<file path="src/rtl/mix_pkg.sv">
// mix_pkg: shared types and helpers for the mix_scheduler block.
//   MAG_W     - track / output magnitude width
//   magType   - unsigned magnitude
//   mixState  - sequencing states of the mix run
//   toSigned  - sign/magnitude to two's-complement conversion
package mix_pkg;

    localparam int MAG_W = 8;

    typedef logic [MAG_W-1:0] magType;

    typedef enum logic [1:0] {
        IDLE,
        CAPTURE,
        ACCUM,
        FINISH
    } mixState;

    // One extra bit holds -255 .. +255; a negative zero collapses to 0.
    function automatic logic signed [MAG_W:0] toSigned(input logic s, input magType m);
        logic signed [MAG_W:0] v;
        v = $signed({1'b0, m});
        return s ? -v : v;
    endfunction

endpackage

</file>
<file path="src/rtl/mix_scheduler_if.sv">
// mix_scheduler_if: track inputs and mixed outputs of the mix_scheduler.
//   master : drives wgEn, sign, magnitude, routeMask; observes the results
//   slave  : the mixer; drives outSign, outMagnitude, busy, overrun
//   routeMask[o][t] = 1 routes track t into output o.
interface mix_scheduler_if
    import mix_pkg::*;
#(
    parameter int NUM_INPUTS  = 4,
    parameter int NUM_OUTPUTS = 4
);
    logic                                   wgEn;
    logic [NUM_INPUTS-1:0]                  sign;
    magType [NUM_INPUTS-1:0]                magnitude;
    logic [NUM_OUTPUTS-1:0][NUM_INPUTS-1:0] routeMask;
    logic [NUM_OUTPUTS-1:0]                 outSign;
    magType [NUM_OUTPUTS-1:0]               outMagnitude;
    logic                                   busy;
    logic                                   overrun;

    modport master (
        output wgEn, sign, magnitude, routeMask,
        input  outSign, outMagnitude, busy, overrun
    );

    modport slave (
        input  wgEn, sign, magnitude, routeMask,
        output outSign, outMagnitude, busy, overrun
    );
endinterface

</file>
<file path="src/rtl/mixLane.sv">
// mixLane: one output channel of the mixer.
//   clk, reset        - clock, synchronous active-high reset
//   clr               - clear the accumulator (start of a run)
//   en                - add track_val into the accumulator this cycle
//   fin               - convert the sum and load the output registers
//   track_val         - current track as a signed value
//   out_sign, out_mag - registered mixed sign/magnitude
// Build option MIX_SATURATE_EN: clip |sum| at 255 instead of scaling it
// down by $clog2(NUM_INPUTS).
module mixLane
    import mix_pkg::*;
#(
    parameter int NUM_INPUTS = 4
) (
    input  logic                  clk,
    input  logic                  reset,
    input  logic                  clr,
    input  logic                  en,
    input  logic                  fin,
    input  logic signed [MAG_W:0] track_val,
    output logic                  out_sign,
    output magType                out_mag
);
    localparam int ACC_W = 10 + $clog2(NUM_INPUTS);

    logic signed [ACC_W-1:0] acc;
    logic signed [ACC_W-1:0] ext;
    logic [ACC_W-1:0]        abs_v;
    magType                  mag_c;
    logic                    sign_c;

    assign ext = {{(ACC_W-MAG_W-1){track_val[MAG_W]}}, track_val};

    always_comb begin
        abs_v = acc[ACC_W-1] ? -acc : acc;
`ifdef MIX_SATURATE_EN
        mag_c = (abs_v > ACC_W'(255)) ? '1 : abs_v[MAG_W-1:0];
`else
        // Shifting the magnitude (not the signed sum) keeps +x and -x symmetric.
        mag_c = MAG_W'(abs_v >> $clog2(NUM_INPUTS));
`endif
        // A sum that scales to zero must not report a negative sign.
        sign_c = acc[ACC_W-1] && (mag_c != '0);
    end

    always_ff @(posedge clk) begin
        if (reset) begin
            acc      <= '0;
            out_sign <= 1'b0;
            out_mag  <= '0;
        end else begin
            if (clr) begin
                acc <= '0;
            end else if (en) begin
                acc <= acc + ext;
            end
            if (fin) begin
                out_sign <= sign_c;
                out_mag  <= mag_c;
            end
        end
    end
endmodule

</file>
<file path="src/rtl/mix_scheduler.sv">
// mix_scheduler: time-multiplexed track-to-output mixer.
//   clk, reset - 40 MHz clock, synchronous active-high reset
//   bus        - mix_scheduler_if.slave: wgEn strobe, per-track sign /
//                magnitude, routing mask in; mixed outSign / outMagnitude,
//                busy and sticky overrun out.
// A wgEn strobe waits one cycle (magnitudes settle), snapshots all inputs,
// then walks the tracks one per cycle into one accumulator per output.
// Build option MIX_SATURATE_EN selects clipping instead of scaling.
module mix_scheduler
    import mix_pkg::*;
#(
    parameter int NUM_INPUTS  = 4,
    parameter int NUM_OUTPUTS = 4
) (
    input logic             clk,
    input logic             reset,
    mix_scheduler_if.slave  bus
);
    localparam int IDX_W = (NUM_INPUTS > 1) ? $clog2(NUM_INPUTS) : 1;

    mixState                                state;
    logic [IDX_W-1:0]                       idx;
    logic [NUM_INPUTS-1:0]                  sign_snap;
    magType [NUM_INPUTS-1:0]                mag_snap;
    logic [NUM_OUTPUTS-1:0][NUM_INPUTS-1:0] mask_snap;
    logic                                   busy_q;
    logic                                   overrun_q;

    logic signed [MAG_W:0]    track_val;
    logic [NUM_OUTPUTS-1:0]   out_sign;
    magType [NUM_OUTPUTS-1:0] out_mag;

    always_ff @(posedge clk) begin
        if (reset) begin
            state     <= IDLE;
            idx       <= '0;
            sign_snap <= '0;
            mag_snap  <= '0;
            mask_snap <= '0;
            busy_q    <= 1'b0;
            overrun_q <= 1'b0;
        end else begin
            if (bus.wgEn && state != IDLE) begin
                overrun_q <= 1'b1;
            end
            case (state)
                IDLE: begin
                    if (bus.wgEn) begin
                        state  <= CAPTURE;
                        busy_q <= 1'b1;
                    end
                end
                CAPTURE: begin
                    sign_snap <= bus.sign;
                    mag_snap  <= bus.magnitude;
                    mask_snap <= bus.routeMask;
                    idx       <= '0;
                    state     <= ACCUM;
                end
                ACCUM: begin
                    if (idx == IDX_W'(NUM_INPUTS - 1)) begin
                        state <= FINISH;
                    end else begin
                        idx <= idx + 1'b1;
                    end
                end
                FINISH: begin
                    state  <= IDLE;
                    busy_q <= 1'b0;
                end
                default: state <= IDLE;
            endcase
        end
    end

    assign track_val = toSigned(sign_snap[idx], mag_snap[idx]);

    for (genvar o = 0; o < NUM_OUTPUTS; o++) begin : g_lane
        mixLane #(
            .NUM_INPUTS(NUM_INPUTS)
        ) u_lane (
            .clk       (clk),
            .reset     (reset),
            .clr       (state == CAPTURE),
            .en        (state == ACCUM && mask_snap[o][idx]),
            .fin       (state == FINISH),
            .track_val (track_val),
            .out_sign  (out_sign[o]),
            .out_mag   (out_mag[o])
        );
    end

    assign bus.outSign      = out_sign;
    assign bus.outMagnitude = out_mag;
    assign bus.busy         = busy_q;
    assign bus.overrun      = overrun_q;
endmodule

</file>
<file path="src/flat_wrapper.sv">
// flat-port wrapper written by rule: the top's interface ports become plain ports
module mix_scheduler_flat import mix_pkg::*;
#(
    parameter int NUM_INPUTS  = 4,
    parameter int NUM_OUTPUTS = 4
)
  (clk, reset, bus_wgEn, bus_sign, bus_magnitude, bus_routeMask, bus_outSign, bus_outMagnitude, bus_busy, bus_overrun);
  mix_scheduler_if #(.NUM_INPUTS(NUM_INPUTS), .NUM_OUTPUTS(NUM_OUTPUTS)) bus_i ();
  input logic clk;
  input logic reset;
  input wire logic [$bits(bus_i.wgEn)-1:0] bus_wgEn;
  input wire logic [$bits(bus_i.sign)-1:0] bus_sign;
  input wire logic [$bits(bus_i.magnitude)-1:0] bus_magnitude;
  input wire logic [$bits(bus_i.routeMask)-1:0] bus_routeMask;
  output wire logic [$bits(bus_i.outSign)-1:0] bus_outSign;
  output wire logic [$bits(bus_i.outMagnitude)-1:0] bus_outMagnitude;
  output wire logic [$bits(bus_i.busy)-1:0] bus_busy;
  output wire logic [$bits(bus_i.overrun)-1:0] bus_overrun;
  assign bus_i.wgEn = bus_wgEn;
  assign bus_i.sign = bus_sign;
  assign bus_i.magnitude = bus_magnitude;
  assign bus_i.routeMask = bus_routeMask;
  assign bus_outSign = bus_i.outSign;
  assign bus_outMagnitude = bus_i.outMagnitude;
  assign bus_busy = bus_i.busy;
  assign bus_overrun = bus_i.overrun;
  mix_scheduler #(.NUM_INPUTS(NUM_INPUTS), .NUM_OUTPUTS(NUM_OUTPUTS)) u_core (.clk(clk), .reset(reset), .bus(bus_i));
endmodule
</file>
<file path="config.mk">
export PLATFORM = ihp-sg13g2
export DESIGN_NAME = mix_scheduler_flat
export DESIGN_NICKNAME = d
export VERILOG_FILES = /design/src/rtl/mix_pkg.sv /design/src/rtl/mix_scheduler_if.sv /design/src/rtl/mixLane.sv /design/src/rtl/mix_scheduler.sv /design/src/flat_wrapper.sv
export SDC_FILE = /design/constraint.sdc
export NUM_CORES = 1
export LEC_CHECK = 0
export ABC_AREA = 1
export BUFFER_PORTS_ARGS = -buffer_cell sg13g2_buf_4
export CORE_UTILIZATION = 35
export CTS_BUF_LIST = sg13g2_buf_8
export CTS_CLUSTER_DIAMETER = 80
export DETAILED_ROUTE_END_ITERATION = 10
export GPL_TIMING_DRIVEN = 0
export PLACE_DENSITY = 0.58
export SKIP_CTS_REPAIR_TIMING = 1
export SLEW_MARGIN = 20
export SYNTH_ARGS = -nofsm -noshare
export SYNTH_HDL_FRONTEND = slang
export SYNTH_SLANG_ARGS = --single-unit
</file>
<file path="constraint.sdc">
create_clock -name clk -period 2.1 [get_ports clk]
set_input_delay 0.21 -clock clk [delete_from_list [all_inputs] [get_ports clk]]
set_output_delay 0.21 -clock clk [all_outputs]
set_load 0.005 [all_outputs]
</file>
<file path="ihp-sg13g2_excerpts/config.mk">
# From ihp-sg13g2/config.mk (excerpt)
# A value set with ?= is a default, which the design's own settings replace.
export DONT_USE_CELLS += \
sg13g2_lgcp_1 \
sg13g2_sighold \
sg13g2_slgcp_1 \
sg13g2_dfrbp_2
export CORE_MARGIN ?= 17.5
export PLACE_DENSITY ?= 0.65
export MIN_ROUTING_LAYER    ?= Metal2
export MAX_ROUTING_LAYER    ?= Metal5
</file>
<file path="ihp-sg13g2_excerpts/tech.lef">
# From ihp-sg13g2/lef/sg13g2_tech.lef (excerpt)
LAYER Metal2
  TYPE ROUTING ;
  DIRECTION VERTICAL ;
  PITCH 0.48 ;
  WIDTH 0.20 ;
END Metal2
LAYER Metal3
  TYPE ROUTING ;
  DIRECTION HORIZONTAL ;
  PITCH 0.42 ;
  WIDTH 0.20 ;
END Metal3
LAYER Metal4
  TYPE ROUTING ;
  DIRECTION VERTICAL ;
  PITCH 0.48 ;
  WIDTH 0.20 ;
END Metal4
LAYER Metal5
  TYPE ROUTING ;
  DIRECTION HORIZONTAL ;
  PITCH 0.42 ;
  WIDTH 0.20 ;
END Metal5
# From ihp-sg13g2/lef/sg13g2_stdcell.lef (excerpt)
SITE CoreSite
  CLASS CORE ;
  SIZE 0.48 BY 3.78 ;
END CoreSite
</file>
<file path="ihp-sg13g2_excerpts/setRC.tcl">
# From ihp-sg13g2/setRC.tcl (excerpt)
# Resistance in kohm and capacitance in pF, per um of wire. Final timing uses extracted values instead.
set_layer_rc -layer Metal2 -resistance 2.53519E-03 -capacitance 1.69121E-04
set_layer_rc -layer Metal3 -resistance 1.54329E-03 -capacitance 1.82832E-04
set_layer_rc -layer Metal4 -resistance 6.31424E-04 -capacitance 1.66454E-04
set_layer_rc -layer Metal5 -resistance 6.84051E-04 -capacitance 8.57431E-05
set_wire_rc -signal -resistance 2.07259E-03 -capacitance 1.73072E-04
set_wire_rc -clock -resistance 2.48603E-03 -capacitance 1.44812E-04
</file>
<file path="ihp-sg13g2_excerpts/cells.lib">
/* Parts of the Liberty data used for synthesis and timing (excerpt, values as in the source). It
   holds, for a selection of cell families, the type with the most instances after synthesis (run
   1). It also covers part of the worst setup path after layout (run 1). Some of that path's arcs
   have their delay table, in full. The other tables are samples, cut to their first index points.
   Other cells, attributes and tables are omitted. */
/* ihp-sg13g2/lib/sg13g2_stdcell_typ_1p20V_25C.lib */
library (sg13g2_stdcell_typ_1p20V_25C) {
  delay_model : table_lookup;
  capacitive_load_unit (1,pf);
  leakage_power_unit : "1pW";
  time_unit : "1ns";
  voltage_unit : "1V";
  nom_temperature : 25;
  nom_voltage : 1.2;
  operating_conditions (sg13g2_stdcell_typ_1p20V_25C) {
    process : 1;
    temperature : 25;
    voltage : 1.2;
  }
  power_lut_template (POWER_7x7ds1) {
    variable_1 : input_transition_time;
    variable_2 : total_output_net_capacitance;
  }
  lu_table_template (TIMING_DELAY_7x7ds1) {
    variable_1 : input_net_transition;
    variable_2 : total_output_net_capacitance;
  }
  power_lut_template (passive_POWER_7x1ds1) {
    variable_1 : input_transition_time;
  }
  cell (sg13g2_a21oi_1) {
    area : 9.072;
    cell_leakage_power : 114.477;
    pin (Y) {
      direction : "output";
      function : "!((A1*A2)+B1)";
      internal_power () {
        related_pin : "B1";
        rise_power (POWER_7x7ds1) {
          index_1 ("0.0186, 0.0966");
          index_2 ("0.001, 0.0234");
          values ( \
            "0.00220478, 0.00264468", \
            "0.00214634, 0.00240001" \
          );
        }
      }
    }
    pin (A1) {
      direction : "input";
      capacitance : 0.00301392;
    }
    pin (A2) {
      direction : "input";
      capacitance : 0.00304949;
    }
    pin (B1) {
      direction : "input";
      capacitance : 0.00287829;
    }
  }
  cell (sg13g2_dfrbpq_1) {
    area : 48.9888;
    cell_leakage_power : 510.516;
    pin (Q) {
      direction : "output";
      function : "IQ";
    }
    pin (CLK) {
      direction : "input";
      capacitance : 0.00276968;
      internal_power () {
        rise_power (passive_POWER_7x1ds1) {
          index_1 ("0.0186, 0.0966");
          values ( \
            "0.0110468, 0.0106605" \
          );
        }
      }
    }
    pin (D) {
      direction : "input";
      capacitance : 0.00141962;
    }
    pin (RESET_B) {
      direction : "input";
      capacitance : 0.00508666;
    }
    ff (IQ,IQN) {
      clear : "RESET_B'";
      clocked_on : "CLK";
      next_state : "D";
    }
  }
  cell (sg13g2_inv_1) {
    area : 5.4432;
    cell_leakage_power : 63.0032;
    pin (Y) {
      direction : "output";
      function : "!(A)";
    }
    pin (A) {
      direction : "input";
      capacitance : 0.00286745;
    }
  }
  cell (sg13g2_nand2_1) {
    area : 7.2576;
    pin (Y) {
      direction : "output";
      function : "!(A*B)";
      timing () {
        related_pin : "A";
        timing_sense : negative_unate;
        timing_type : combinational;
        cell_fall (TIMING_DELAY_7x7ds1) {
          index_1 ("0.0186, 0.0966, 0.174, 0.3294, 0.6408, 1.263, 2.5074");
          index_2 ("0.001, 0.0234, 0.039, 0.0648, 0.108, 0.18, 0.3");
          values ( \
            "0.0301493, 0.124142, 0.187883, 0.29313, 0.469409, 0.762919, 1.25192", \
            "0.0529312, 0.165599, 0.230177, 0.335584, 0.511926, 0.805905, 1.2946", \
            "0.0657727, 0.201198, 0.27019, 0.377409, 0.55381, 0.84744, 1.33675", \
            "0.083334, 0.257155, 0.338092, 0.455491, 0.636576, 0.930417, 1.41947", \
            "0.108238, 0.339725, 0.442995, 0.58445, 0.789091, 1.09727, 1.58804", \
            "0.142924, 0.458353, 0.594399, 0.778627, 1.03151, 1.38982, 1.91688", \
            "0.191579, 0.617376, 0.80621, 1.05328, 1.38733, 1.84044, 2.47157" \
          );
        }
      }
    }
    pin (A) {
      direction : "input";
      capacitance : 0.00288593;
    }
    pin (B) {
      direction : "input";
      capacitance : 0.00297812;
    }
  }
  cell (sg13g2_nor2_2) {
    area : 10.8864;
    pin (Y) {
      direction : "output";
      function : "!(A+B)";
      timing () {
        related_pin : "A";
        timing_sense : negative_unate;
        timing_type : combinational;
        cell_rise (TIMING_DELAY_7x7ds1) {
          index_1 ("0.0186, 0.0966, 0.174, 0.3294, 0.6408, 1.263, 2.5074");
          index_2 ("0.001, 0.0234, 0.039, 0.0648, 0.108, 0.18, 0.3");
          values ( \
            "0.0393946, 0.106203, 0.15156, 0.226241, 0.351065, 0.55913, 0.905332", \
            "0.0627281, 0.136898, 0.183051, 0.258155, 0.383367, 0.591488, 0.938075", \
            "0.0745904, 0.16073, 0.209575, 0.286174, 0.411712, 0.620061, 0.966714", \
            "0.0886413, 0.198483, 0.254663, 0.338018, 0.468399, 0.678387, 1.02547", \
            "0.103554, 0.253653, 0.325128, 0.424193, 0.570256, 0.792368, 1.14477", \
            "0.12346, 0.326083, 0.422011, 0.551189, 0.728166, 0.984079, 1.36435", \
            "0.151259, 0.4223, 0.551574, 0.725507, 0.961217, 1.27751, 1.72753" \
          );
        }
      }
    }
    pin (A) {
      direction : "input";
      capacitance : 0.00580332;
    }
    pin (B) {
      direction : "input";
      capacitance : 0.00560432;
    }
  }
  cell (sg13g2_o21ai_1) {
    area : 9.072;
    cell_leakage_power : 126.64;
    pin (Y) {
      direction : "output";
      function : "!((A1+A2)*B1)";
    }
    pin (A1) {
      direction : "input";
      capacitance : 0.00337155;
    }
    pin (A2) {
      direction : "input";
      capacitance : 0.0033406;
    }
    pin (B1) {
      direction : "input";
      capacitance : 0.00320963;
    }
  }
}
</file>
# After elaboration in Yosys (flattened, before gate mapping)
# Index checks and enable logic that the tools add are counted.
[classes]
add_sub_neg = 10
mul = 0
n_div = 0
n_lt_le_gt_ge = 1
eq_ne = 7
shifts = 0
mux = 24
bitwise = 0
reduce_logical = 21
[ops]
columns = ["op", "n"]
rows = [
  ["adder 12 x 9 -> 12 bit", 4],
  ["two-way mux 10 bit", 4],
  ["negation 10 bit", 4],
  ["nonzero test 8 bit", 4],
  ["binary-select mux 8 bit (select 2 bit)", 1],
  ["binary-select mux 1 bit (select 2 bit)", 5],
  ["logical AND 1 bit", 9],
  ["two-way mux 9 bit", 1],
  ["negation 8 -> 9 bit", 1],
  ["two-way mux 8 bit", 1],
  ["case mux 2 bit (4 select lines)", 1],
  ["equality test 2 bit, second input constant", 3],
  ["two-way mux 1 bit", 6],
  ["two-way mux 2 bit", 3],
  ["AND reduction 2 bit", 3],
  ["nonzero test 2 bit", 3],
  ["!= test 2 bit, second input constant", 2],
  ["case mux 2 bit (2 select lines)", 1],
  ["< comparator 2 x 3 -> 1 bit, second input constant", 1],
  ["adder 2 x 1 -> 2 bit, second input constant", 1],
  ["equality test 2 x 1 -> 1 bit, second input constant", 1],
  ["logical NOT 2 bit", 1],
  ["!= test 2 x 1 -> 1 bit, second input constant", 1],
  ["case mux 1 bit (2 select lines)", 1],
  ["OR reduction 2 bit", 1],
]
[totals]
ff_bits = 142
latchBits = 0
ram_bits = 0
romBits = 0
input_bits = 55
output_inout_bits = 38
mem_count = 0

# Longest topological paths before layout
# Gate-level depths: netlist (run 1).
[depth]
word_depth = 5
ltp_mapped = 27

# Cells and area by module
# From an unflattened synthesis (run 1), not the netlist that was laid out.
[unflattened]
cells_unflattened = 1052
area_unflattened_um2 = 15257.1
[modules_own_cells]
columns = ["mod", "n_inst", "cells_each", "area_per_inst_um2", "seq_area_each_um2"]
rows = [
  ["mixLane", 4, 172, 2456.7, 1028.8],
  ["mix_scheduler", 1, 364, 5430.3, 2841.4],
]

# Worst setup path after synthesis (run 1)
# OpenSTA, ideal clock, no wires.
[synth_path]
path_kind = "flip-flop to flip-flop"
start = "register u_core.idx[0]"
end = "register u_core.g_lane[1].u_lane.acc[10]"
setup_time_ns = 0.125
arrival_time_ns = 1.853
t_required_ns = 1.975
path_slack_ns = 0.122
path_stages_with_launch = 23
n_path_buf = 2
period_less_slack_ns = 1.978
cell_sequence = "dfrbpq_1 > buf_16 > nor2_2 > buf_8 > nand2_2 > nand2_2 > nor2_2 > nand2_2 > nand2_2 > nand2_2 > nor2_2 > xor2_1 > nand2_2 > nand3_1 > nand3_1 > nand2_2 > inv_2 > o21ai_1 > nand4_1 > nand2_1 > nand2_2 > nand2_2 > a21oi_2"
[synth_via]
elab_chain_len = 5
word_cells_on_any_way = 10
classes_between = "add/sub: 2; mux: 7; reduce/logical: 1"
[synth_rtl]
columns = ["element", "line_no", "text"]
rows = [
  ["start, declared", "mix_scheduler.sv:22", "logic [IDX_W-1:0] idx;"],
  ["start signal, assigned", "mix_scheduler.sv:64", "idx <= idx + 1'b1;"],
  ["binary-select mux 8 bit (select 2 bit)", "mix_scheduler.sv:76", "assign track_val = toSigned(sign_snap[idx], mag_snap[idx]);"],
  ["two-way mux 8 bit (implied by the code)", "mix_scheduler.sv:76", ""],
  ["negation 8 -> 9 bit", "mix_pkg.sv:23", "return s ? -v : v;"],
  ["two-way mux 9 bit", "mix_pkg.sv:23", ""],
  ["adder 12 x 9 -> 12 bit", "mixLane.sv:55", "acc <= acc + ext;"],
  ["end signal, assigned", "mixLane.sv:55", ""],
  ["end, declared", "mixLane.sv:26", "logic signed [ACC_W-1:0] acc;"],
]
# Several ways; a longest one is shown, not always the timed one. The select of a mux whose other input is x is not followed.
# A chain may end at the register's enable or synchronous reset.

# Worst setup path in the final report (run 1)
[layout_path]
start = "register u_core.idx[0]"
end = "register u_core.g_lane[2].u_lane.acc[11]"
[layout_via]
elab_chain_len = 5
word_cells_on_any_way = 10
classes_between = "add/sub: 2; mux: 7; reduce/logical: 1"
[layout_rtl]
columns = ["element", "line_no"]
rows = [
  ["binary-select mux 8 bit (select 2 bit)", "mix_scheduler.sv:76"],
  ["two-way mux 8 bit (implied by the code)", "mix_scheduler.sv:76"],
  ["negation 8 -> 9 bit", "mix_pkg.sv:23"],
  ["two-way mux 9 bit", "mix_pkg.sv:23"],
  ["adder 12 x 9 -> 12 bit", "mixLane.sv:55"],
  ["end signal, assigned", "mixLane.sv:55"],
  ["end, declared", "mixLane.sv:26"],
]
# Several ways; a longest one is shown, not always the timed one. The select of a mux whose other input is x is not followed.

# Use of the excerpt's cells after synthesis (run 1)
[synth_cell_usage]
columns = ["cell_type", "n", "area_um2"]
rows = [
  ["a21oi_1", 169, 1533.2],
  ["o21ai_1", 149, 1351.7],
  ["dfrbpq_1", 142, 6956.4],
  ["inv_1", 129, 702.2],
  ["nand2_1", 91, 660.4],
  ["nor2_2", 4, 43.5],
  ["other types (27)", 420, 4310.8],
  ["total", 1104, 15558.3],
]

# Cell delays on the worst setup path of the routed design (run 1)
# Extracted parasitics: loads include the wires, and delays are computed at the effective capacitance, not at the whole load.
[layout_path_start]
path_kind = "flip-flop to flip-flop"
launch_clock_arrival_ns = 0.3027
[layout_arcs]
columns = ["cell_type", "arc", "edge_in_out", "wire_delay_in_ns", "input_slew_ns", "fanout", "load_cap_pF", "cell_delay_ns", "out_arrival_ns"]
rows = [
  ["dfrbpq_2", "CLK -> Q", "rise -> rise", 0.0000, 0.0251, 1, 0.0193, 0.1991, 0.5018],
  ["buf_16", "A -> X", "rise -> rise", 0.0003, 0.0515, 6, 0.0599, 0.0832, 0.5852],
  ["buf_8", "A -> X", "rise -> rise", 0.0006, 0.0293, 3, 0.0210, 0.0689, 0.6547],
  ["buf_8", "A -> X", "rise -> rise", 0.0002, 0.0240, 8, 0.0542, 0.0786, 0.7335],
  ["nand2_2", "B -> Y", "rise -> fall", 0.0011, 0.0390, 1, 0.0047, 0.0481, 0.7827],
  ["nand3_1", "A -> Y", "fall -> rise", 0.0000, 0.0334, 1, 0.0078, 0.0506, 0.8334],
  ["nand2_2", "A -> Y", "rise -> fall", 0.0001, 0.0574, 2, 0.0206, 0.0853, 0.9188],
  ["buf_8", "A -> X", "fall -> fall", 0.0005, 0.0759, 6, 0.0330, 0.1016, 1.0208],
  ["nand2_2", "A -> Y", "fall -> rise", 0.0007, 0.0289, 3, 0.0179, 0.0484, 1.0699],
  ["nand2_2", "B -> Y", "rise -> fall", 0.0001, 0.0521, 2, 0.0117, 0.0682, 1.1383],
  ["nor2_2", "A -> Y", "fall -> rise", 0.0001, 0.0488, 2, 0.0109, 0.0791, 1.2175],
  ["nand2_2", "A -> Y", "rise -> fall", 0.0001, 0.0636, 2, 0.0126, 0.0682, 1.2858],
  ["(+2 left out)", "-", "-", "-", "-", "-", "-", "-", "-"],
  ["nand2b_2", "A_N -> Y", "fall -> fall", 0.0001, 0.0880, 2, 0.0131, 0.1457, 1.5567],
  ["nand2_2", "B -> Y", "fall -> rise", 0.0001, 0.0839, 4, 0.0279, 0.0925, 1.6494],
  ["buf_8", "A -> X", "rise -> rise", 0.0006, 0.0775, 2, 0.0263, 0.0943, 1.7443],
  ["buf_16", "A -> X", "rise -> rise", 0.0004, 0.0286, 4, 0.0434, 0.0688, 1.8136],
  ["buf_16", "A -> X", "rise -> rise", 0.0018, 0.0247, 2, 0.0285, 0.0643, 1.8796],
  ["buf_16", "A -> X", "rise -> rise", 0.0006, 0.0211, 7, 0.0487, 0.0664, 1.9467],
  ["xnor2_1", "A -> Y", "rise -> rise", 0.0011, 0.0255, 3, 0.0113, 0.1178, 2.0656],
  ["nand4_1", "A -> Y", "rise -> fall", 0.0001, 0.1239, 2, 0.0084, 0.1531, 2.2188],
  ["nand3_1", "A -> Y", "fall -> rise", 0.0001, 0.1353, 1, 0.0044, 0.0695, 2.2883],
  ["nand2_1", "A -> Y", "rise -> fall", 0.0000, 0.0535, 1, 0.0078, 0.0715, 2.3599],
  ["nor2_2", "A -> Y", "fall -> rise", 0.0001, 0.0916, 1, 0.0100, 0.0907, 2.4506],
  ["nor2_1", "B -> Y", "rise -> fall", 0.0002, 0.0636, 1, 0.0032, 0.0407, 2.4915],
]
[layout_path_end]
arrival_time_ns = 2.4915
t_required_ns = 2.2910
path_slack_ns = -0.2005

==> flow_summary.ini, run 1 <==
[logic_synthesis]
synthXorXnorAreaFrac = 0.07650
synth_compound_area_frac = 0.2007
netlist_instances = 1104
synth.top_cells.by_count = a21oi_1 (169), o21ai_1 (149), dfrbpq_1 (142)
syn_area_sq_um = 15560
synthDistinctLibCells = 33
yosys.cell_count.top_type = a21oi_1
avgSynthCellArea_sq_um = 14.09
yosys_warnings = 1
synth_comb_area_leader = compound AO/OA/AOI/OAI gates
synth_area_leaders = dfrbpq_1 (45%), a21oi_1 (9.9%), o21ai_1 (8.7%)
synthSimpleGateAreaFrac = 0.1857
yosys.area.top_type = dfrbpq_1
yosysTopAreaCellShare = 0.4471
ys_seq_elements = 142
synth-main-ff-cell = dfrbpq_1
synth_mux_area_frac = 0.001166
synth-seq-area-share = 0.4471

[die]
ioPinCount = 93
fp.coreArea_sq_um = 43710
die_h_um = 245.8
nWellTaps = 0
row_count = 55
die_width_um = 245.8
fp.dieArea_sq_um = 60440
floorplan.initialDensity = 0.3560

[clocking]
numCtsBuffers = 49
clock_path_buffers = 3
cts_sinks = 142
cts_tree = built
clkTransAtPathRegs_ps = 30
root_buffer = buf_8
htreeDepth = 5
clock_latency_ps = 310

[cells_and_area]
antenna_cells = 0
drive_above_1_share = 0.2034
num-fill-cells = 2664
area_delta_synth_final_pct = 33.68
seq_area_sq_um = 6960
multi_input_area_sq_um = 7591
num-nets-final = 1567
final_core_util = 0.4758

[placed_design]
gp_congestion = 0.4891
hpwl_um = 29910
port-buffer-count = 92

[global_route]
first_global_vias = 8319
grt_pass1_wl_um = 57560
grt_max_degree = 17
grt_overflow = 0
top_usage_layer = Metal2
use_metal3 = 0.1338
antenna_found_initial = 0
grtUsageTotal = 0.08282
grtUsagemetal4 = 0.003664
grt_util_metal2 = 0.2011

[timing]
finalCriticalPeriod_ps = 2301
hold_viol = 0
finalSetupViolCount = 17
max_freq_mhz = 434.7
drv_fanout = 1
fin_skew_ps = 7.219
worst-slew-pin-transition_ps = 382.4
fin_worst_hold_slack_ps = 65.22
fin_crit_sh = 1.095
slew_viol_final = 0
fin_ws_ps = -200.5
grt_setup_unrepaired = yes
slew_headroom = 0.8475

[critical_path]
cpPeakStageDelay_ps = 200
rr_endpoint = u_core.g_lane[2].u_lane.acc[11]$_SDFFE_PP0P_
endpoint_kind = flop
r2r_cells = 25
slowest_stage = dfrbpq_2
crit_top_cell = nand2_2
critical_path_buf_inv_count = 9
crit_family = simple AND/OR/NAND/NOR gates
required_ps = 2290
worst-path-max-fanout = 8
crit_type = flop to flop
rrSetupSlack_ps = -200
cp.arrival_ps = 2490
reg2reg_from = u_core.idx[0]$_SDFFE_PP0P_
setup.worst_path.start_class = flop

[routing]
wl_per_cell_um = 25.65
route.metal4.wl_um = 1650
metal2Wirelength_um = 20250
via_per_inst = 5.588
drc_errors = 0
routed_wl_um = 39100
firstDrtPassIters = 5
vias = 8516
ant_nets = 0
metal3WireLength_um = 17200
drtIter0Drc = 398

[power_and_ir_drop]
p_leak_nw = 1550
powerDensity_nw_per_um2 = 422.0
peakVddDrop_mv = 7.101

[min_path]
min_from = bus_magnitude[11]
hold_path_class = primary input to flop
hold_path_depth = 3
holdPathEnd = u_core.mag_snap[11]$_SDFFE_PP0P_

[job]
maxCapViolations = 0

[status]
status = finished with violations
violations = max-fanout violations, negative setup slack
-- cell usage in the layout, fill, tap and decap left out, types with 12 or more instances in the layout --
cell type / n
buf_8: 62
buf_4: 95
buf_1: 151
nand3_1: 45
o21ai_1: 149
a21oi_2: 14
xor2_1: 18
dfrbpq_1: 140
nand2_1: 59
nor2_2: 33
tiehi: 142
nand2_2: 54
nor2_1: 63
inv_1: 141
nor2b_1: 15
nand2b_1: 19
xnor2_1: 64
nor3_1: 12
a21oi_1: 160
nor2b_2: 15
nand4_1: 15
-- flip-flops by register name, summed over array words and instances, names as in the netlist --
name and cells:
u_core.bus.busy 1, u_core.bus.overrun 1, u_core.g_lane.u_lane.acc 48, u_core.g_lane.u_lane.out_mag 32, u_core.g_lane.u_lane.out_sign 4, u_core.idx 2
u_core.mag_snap 32, u_core.mask_snap 16, u_core.sign_snap 4, u_core.state 2
-- worst reg2reg max path, stage delays in order, from the launching register on --
cell and delay [ps]:
dfrbpq_2 200, buf_16 80, buf_8 70, buf_8 80, nand2_2 50, nand3_1 50
nand2_2 90, buf_8 100, nand2_2 50, nand2_2 70, nor2_2 80, nand2_2 70
inv_2 40, nand3_1 90, nand2b_2 150, nand2_2 90, buf_8 90, buf_16 70
buf_16 70, buf_16 70, xnor2_1 120, nand4_1 150, nand3_1 70, nand2_1 70
nor2_2 90, nor2_1 40
-- worst max path at each step --
stage | start | end | slack, ps | cells past startpoint
after floorplan | u_core.idx[0]$_SDFFE_PP0P_ | u_core.g_lane[1].u_lane.acc[10]$_SDFFE_PP0P_ | 120 | 22
after global placement | u_core.idx[1]$_SDFFE_PP0P_ | u_core.g_lane[2].u_lane.acc[11]$_SDFFE_PP0P_ | -510 | 23
after detailed placement | u_core.idx[1]$_SDFFE_PP0P_ | u_core.g_lane[2].u_lane.acc[11]$_SDFFE_PP0P_ | -1280 | 28
after CTS | u_core.idx[1]$_SDFFE_PP0P_ | u_core.g_lane[2].u_lane.acc[11]$_SDFFE_PP0P_ | -1290 | 28
after global routing | u_core.idx[0]$_SDFFE_PP0P_ | u_core.g_lane[2].u_lane.acc[11]$_SDFFE_PP0P_ | -370 | 26
final | u_core.idx[0]$_SDFFE_PP0P_ | u_core.g_lane[2].u_lane.acc[11]$_SDFFE_PP0P_ | -200 | 25
-- kinds of logic after synthesis --
group / count (synthesis)
simple gates: 345
mux: 1
other cells: 1
compound gates: 336
buf+inv: 197
xor+xnor: 82
flops: 142
-- per-stage QoR --
stage | instance area (sq um) | total power [mW] | setup TNS [ps] | setup WS (ps) | cells
finish | 20800 | 8.777 | -2029 | -200.5 | 1524
global placement | 17920 | 5.607 | -8193 | -512.8 | 1337
global route | 20800 | 9.140 | -4596 | -369.4 | 1524
detailed placement | 18290 | 5.680 | -25510 | -1277 | 1388
CTS | 19520 | 8.355 | -27010 | -1288 | 1451
floorplan | 16580 | 5.148 | 0 | 121.9 | 1245
-- layout make-up --
type	instances	area share
clock inverter	14	0.003664
buffer	58	0.02661
clock buffer	49	0.05557
timing repair buffer	219	0.1272
tie	142	0.04955
multi-input combinational	764	0.3650
sequential	142	0.3346
inverter	136	0.03777
-- per-layer routing --
metal   share of wire  vias up
Metal1              -     4443
Metal2           0.52     3853
Metal3           0.44      220
Metal4          0.042        0
Metal5              0        -
-- power breakdown --
| part | switching, mW | internal, mW |
|---|---|---|
| sequential | 0.0893 | 3.96 |
| combinational | 1.13 | 0.918 |
| clock | 0.947 | 1.73 |
| total | 2.17 | 6.61 |
Note: power is estimated with default switching activity, not from simulation.
==> run 2, diff against run 1 <==
Settings changed: CORE_UTILIZATION 35 to 40, PLACE_DENSITY 0.58 to 0.65.
==> run 2 against run 1 <==
Against the previous run:
- the flow still finishes with violations (max-fanout violations, negative setup slack)
- fmax decreased by 2.9%
- sequential share of layout area up 0.053 points
- die area is 11% lower
- setup slack worse by 68 ps
- clock-buffer cell count unchanged
- sequential power hardly changed
- total power is essentially flat
- register-to-register slack got worse by 70 ps
- highest routed layer is now Metal5
==> flow_summary.ini, run 2 (synthesis gave the netlist of run 1 again) <==
[power_and_ir_drop]
pwr-share-clk = 0.300
p_leak_nw = 1196
p_comb_frac = 0.239
p_int_mw = 6.638
powerDensity_nw_per_um2 = 422.9
switching_share = 0.2440
sequentialPowerShare = 0.461
peakVddDrop_mv = 7.859
switchingPower_mw = 2.143

[global_route]
antenna_found_initial = 0
grt_overflow = 0
grt_pass1_wl_um = 55000
grt_max_degree = 17
first_global_vias = 8219
grtUsageTotal = 0.08821

[timing]
max_freq_mhz = 422.1
slew_headroom = 0.8604
fin_crit_sh = 1.128
fin_skew_ps = 5.857
finalSetupViolCount = 17
finalCriticalPeriod_ps = 2369
hold_viol = 0
drv_fanout = 1
fin_ws_ps = -268.9
slew_viol_final = 0
grt_setup_unrepaired = yes
worst-slew-pin-transition_ps = 350.0

[cells_and_area]
finalNonFillerCells = 1533
largest_register_ffs = 48
top_regs = u_core.g_lane.u_lane.acc (48), u_core.g_lane.u_lane.out_mag (32), u_core.mag_snap (32)
multi_input_area_sq_um = 7521
drive_above_1_share = 0.1872
area_delta_synth_final_pct = 33.47
num-fill-cells = 2181
num-nets-final = 1576
final_core_util = 0.5473
seq_area_sq_um = 6960
regMostFlops = u_core.g_lane.u_lane.acc
final_common_cell = buf_1
final_cell_mix = buf_1 (165), a21oi_1 (163), o21ai_1 (149)
antenna_cells = 0

[critical_path]
required_ps = 2290
crit_family = simple AND/OR/NAND/NOR gates
rrSetupSlack_ps = -270
rr_endpoint = u_core.g_lane[0].u_lane.acc[11]$_SDFFE_PP0P_
cp.arrival_ps = 2560
reg2reg_from = u_core.idx[0]$_SDFFE_PP0P_
crit_top_cell = nand2_2
slowest_stage = dfrbpq_2
r2r_cells = 26
setup.worst_path.start_class = flop
critical_path_buf_inv_count = 7
crit_type = flop to flop
endpoint_kind = flop
cpPeakStageDelay_ps = 190
worst-path-max-fanout = 8

[placed_design]
dp_cells = 1388
gp_congestion = 0.4704
port-buffer-count = 92
hpwl_um = 28930

[job]
maxCapViolations = 0

[routing]
drc_errors = 0
ant_nets = 0
drtIter0Drc = 365
wl_per_cell_um = 24.51
vias = 8532
firstDrtPassIters = 5
via_per_inst = 5.566
routed_wl_um = 37580

[min_path]
holdPathEnd = u_core.mask_snap[13]$_SDFFE_PP0P_
hold_path_depth = 3
min_from = bus_routeMask[13]
hold_path_class = primary input to flop

[die]
die_h_um = 232.2
ioPinCount = 93
nWellTaps = 0
fp.dieArea_sq_um = 53930
row_count = 51
floorplan.initialDensity = 0.4101
die_width_um = 232.2
fp.coreArea_sq_um = 37940

[clocking]
clock_latency_ps = 310
cts_sinks = 142
clkTransAtPathRegs_ps = 30
numCtsBuffers = 49
root_buffer = buf_8
htreeDepth = 5
cts_tree = built
clock_path_buffers = 3

[status]
violations = max-fanout violations, negative setup slack
status = finished with violations
## run 2: layer usage
| layer | share of wire | vias up | wire length [um] | global-route usage |
|---|---|---|---|---|
| Metal1 | - | 4442 | - | - |
| Metal2 | 0.52 | 3858 | 19690 | 0.2179 |
| Metal3 | 0.43 | 230 | 16150 | 0.1396 |
| Metal4 | 0.046 | 2 | 1737 | 0.003792 |
| Metal5 | 0.000053 | - | 2 | 0 |
## run 2: final cells by class
class,count,share of cell area
tie cells,142,0.04963
clock inverters,14,0.003670
repair buffers,228,0.1298
flip-flops and latches,142,0.3352
inverters,136,0.03783
multi-input cells,764,0.3622
clock buffers,49,0.05566
plain buffers,58,0.02604
## run 2: worst reg2reg max path, stage by stage, from the launching register on
cell	delay (ps)
dfrbpq_2	190
buf_16	80
buf_8	70
buf_8	80
nand2_1	40
nand3_1	100
nand2_2	70
buf_8	90
nand2_2	60
nand2_2	40
buf_1	80
nand2_2	50
nand2_2	40
buf_8	90
buf_1	80
xnor2_1	150
nand3_1	130
nand3_1	70
nand3_1	90
nand2_2	50
nand3_1	130
nand2_2	60
nand4_1	150
nand3_1	70
nand2_1	70
nor2_2	70
nor2_1	40
## run 2: power groups by stage
stage	Clock, mW	Sequential, mW	Combinational, mW
2_1_floorplan	0	4.05	1.10
3_3_place_gp	0	4.07	1.52
3_5_place_dp	0	4.08	1.60
4_1_cts	2.65	4.05	1.61
5_1_grt	2.79	4.06	2.28
6_report	2.64	4.05	2.10
## run 2: worst max path at each step
stage                                          start                                           end  slack [ps]  depth (start not counted)
final                     u_core.idx[0]$_SDFFE_PP0P_  u_core.g_lane[0].u_lane.acc[11]$_SDFFE_PP0P_        -270                         26
after global routing      u_core.idx[0]$_SDFFE_PP0P_  u_core.g_lane[0].u_lane.acc[11]$_SDFFE_PP0P_        -390                         26
after CTS                 u_core.idx[1]$_SDFFE_PP0P_  u_core.g_lane[0].u_lane.acc[11]$_SDFFE_PP0P_       -1300                         24
after detailed placement  u_core.idx[1]$_SDFFE_PP0P_  u_core.g_lane[0].u_lane.acc[11]$_SDFFE_PP0P_       -1280                         24
after global placement    u_core.idx[1]$_SDFFE_PP0P_  u_core.g_lane[0].u_lane.acc[11]$_SDFFE_PP0P_        -470                         23
after floorplan           u_core.idx[0]$_SDFFE_PP0P_  u_core.g_lane[1].u_lane.acc[10]$_SDFFE_PP0P_         120                         22
## run 2: stage by stage
stage	power [mW]	area (sq um)	hold WS, ps	setup WS (ps)	setup TNS, ps
6_report	8.783	20770	67.65	-268.9	-2518
5_1_grt	9.126	20770	30.29	-394.8	-5669
4_1_cts	8.310	19520	45.85	-1302	-27550
3_5_place_dp	5.677	18290	288.6	-1281	-26650
3_3_place_gp	5.596	17920	280.0	-471.0	-7371
2_1_floorplan	5.148	16580	269.0	121.9	0
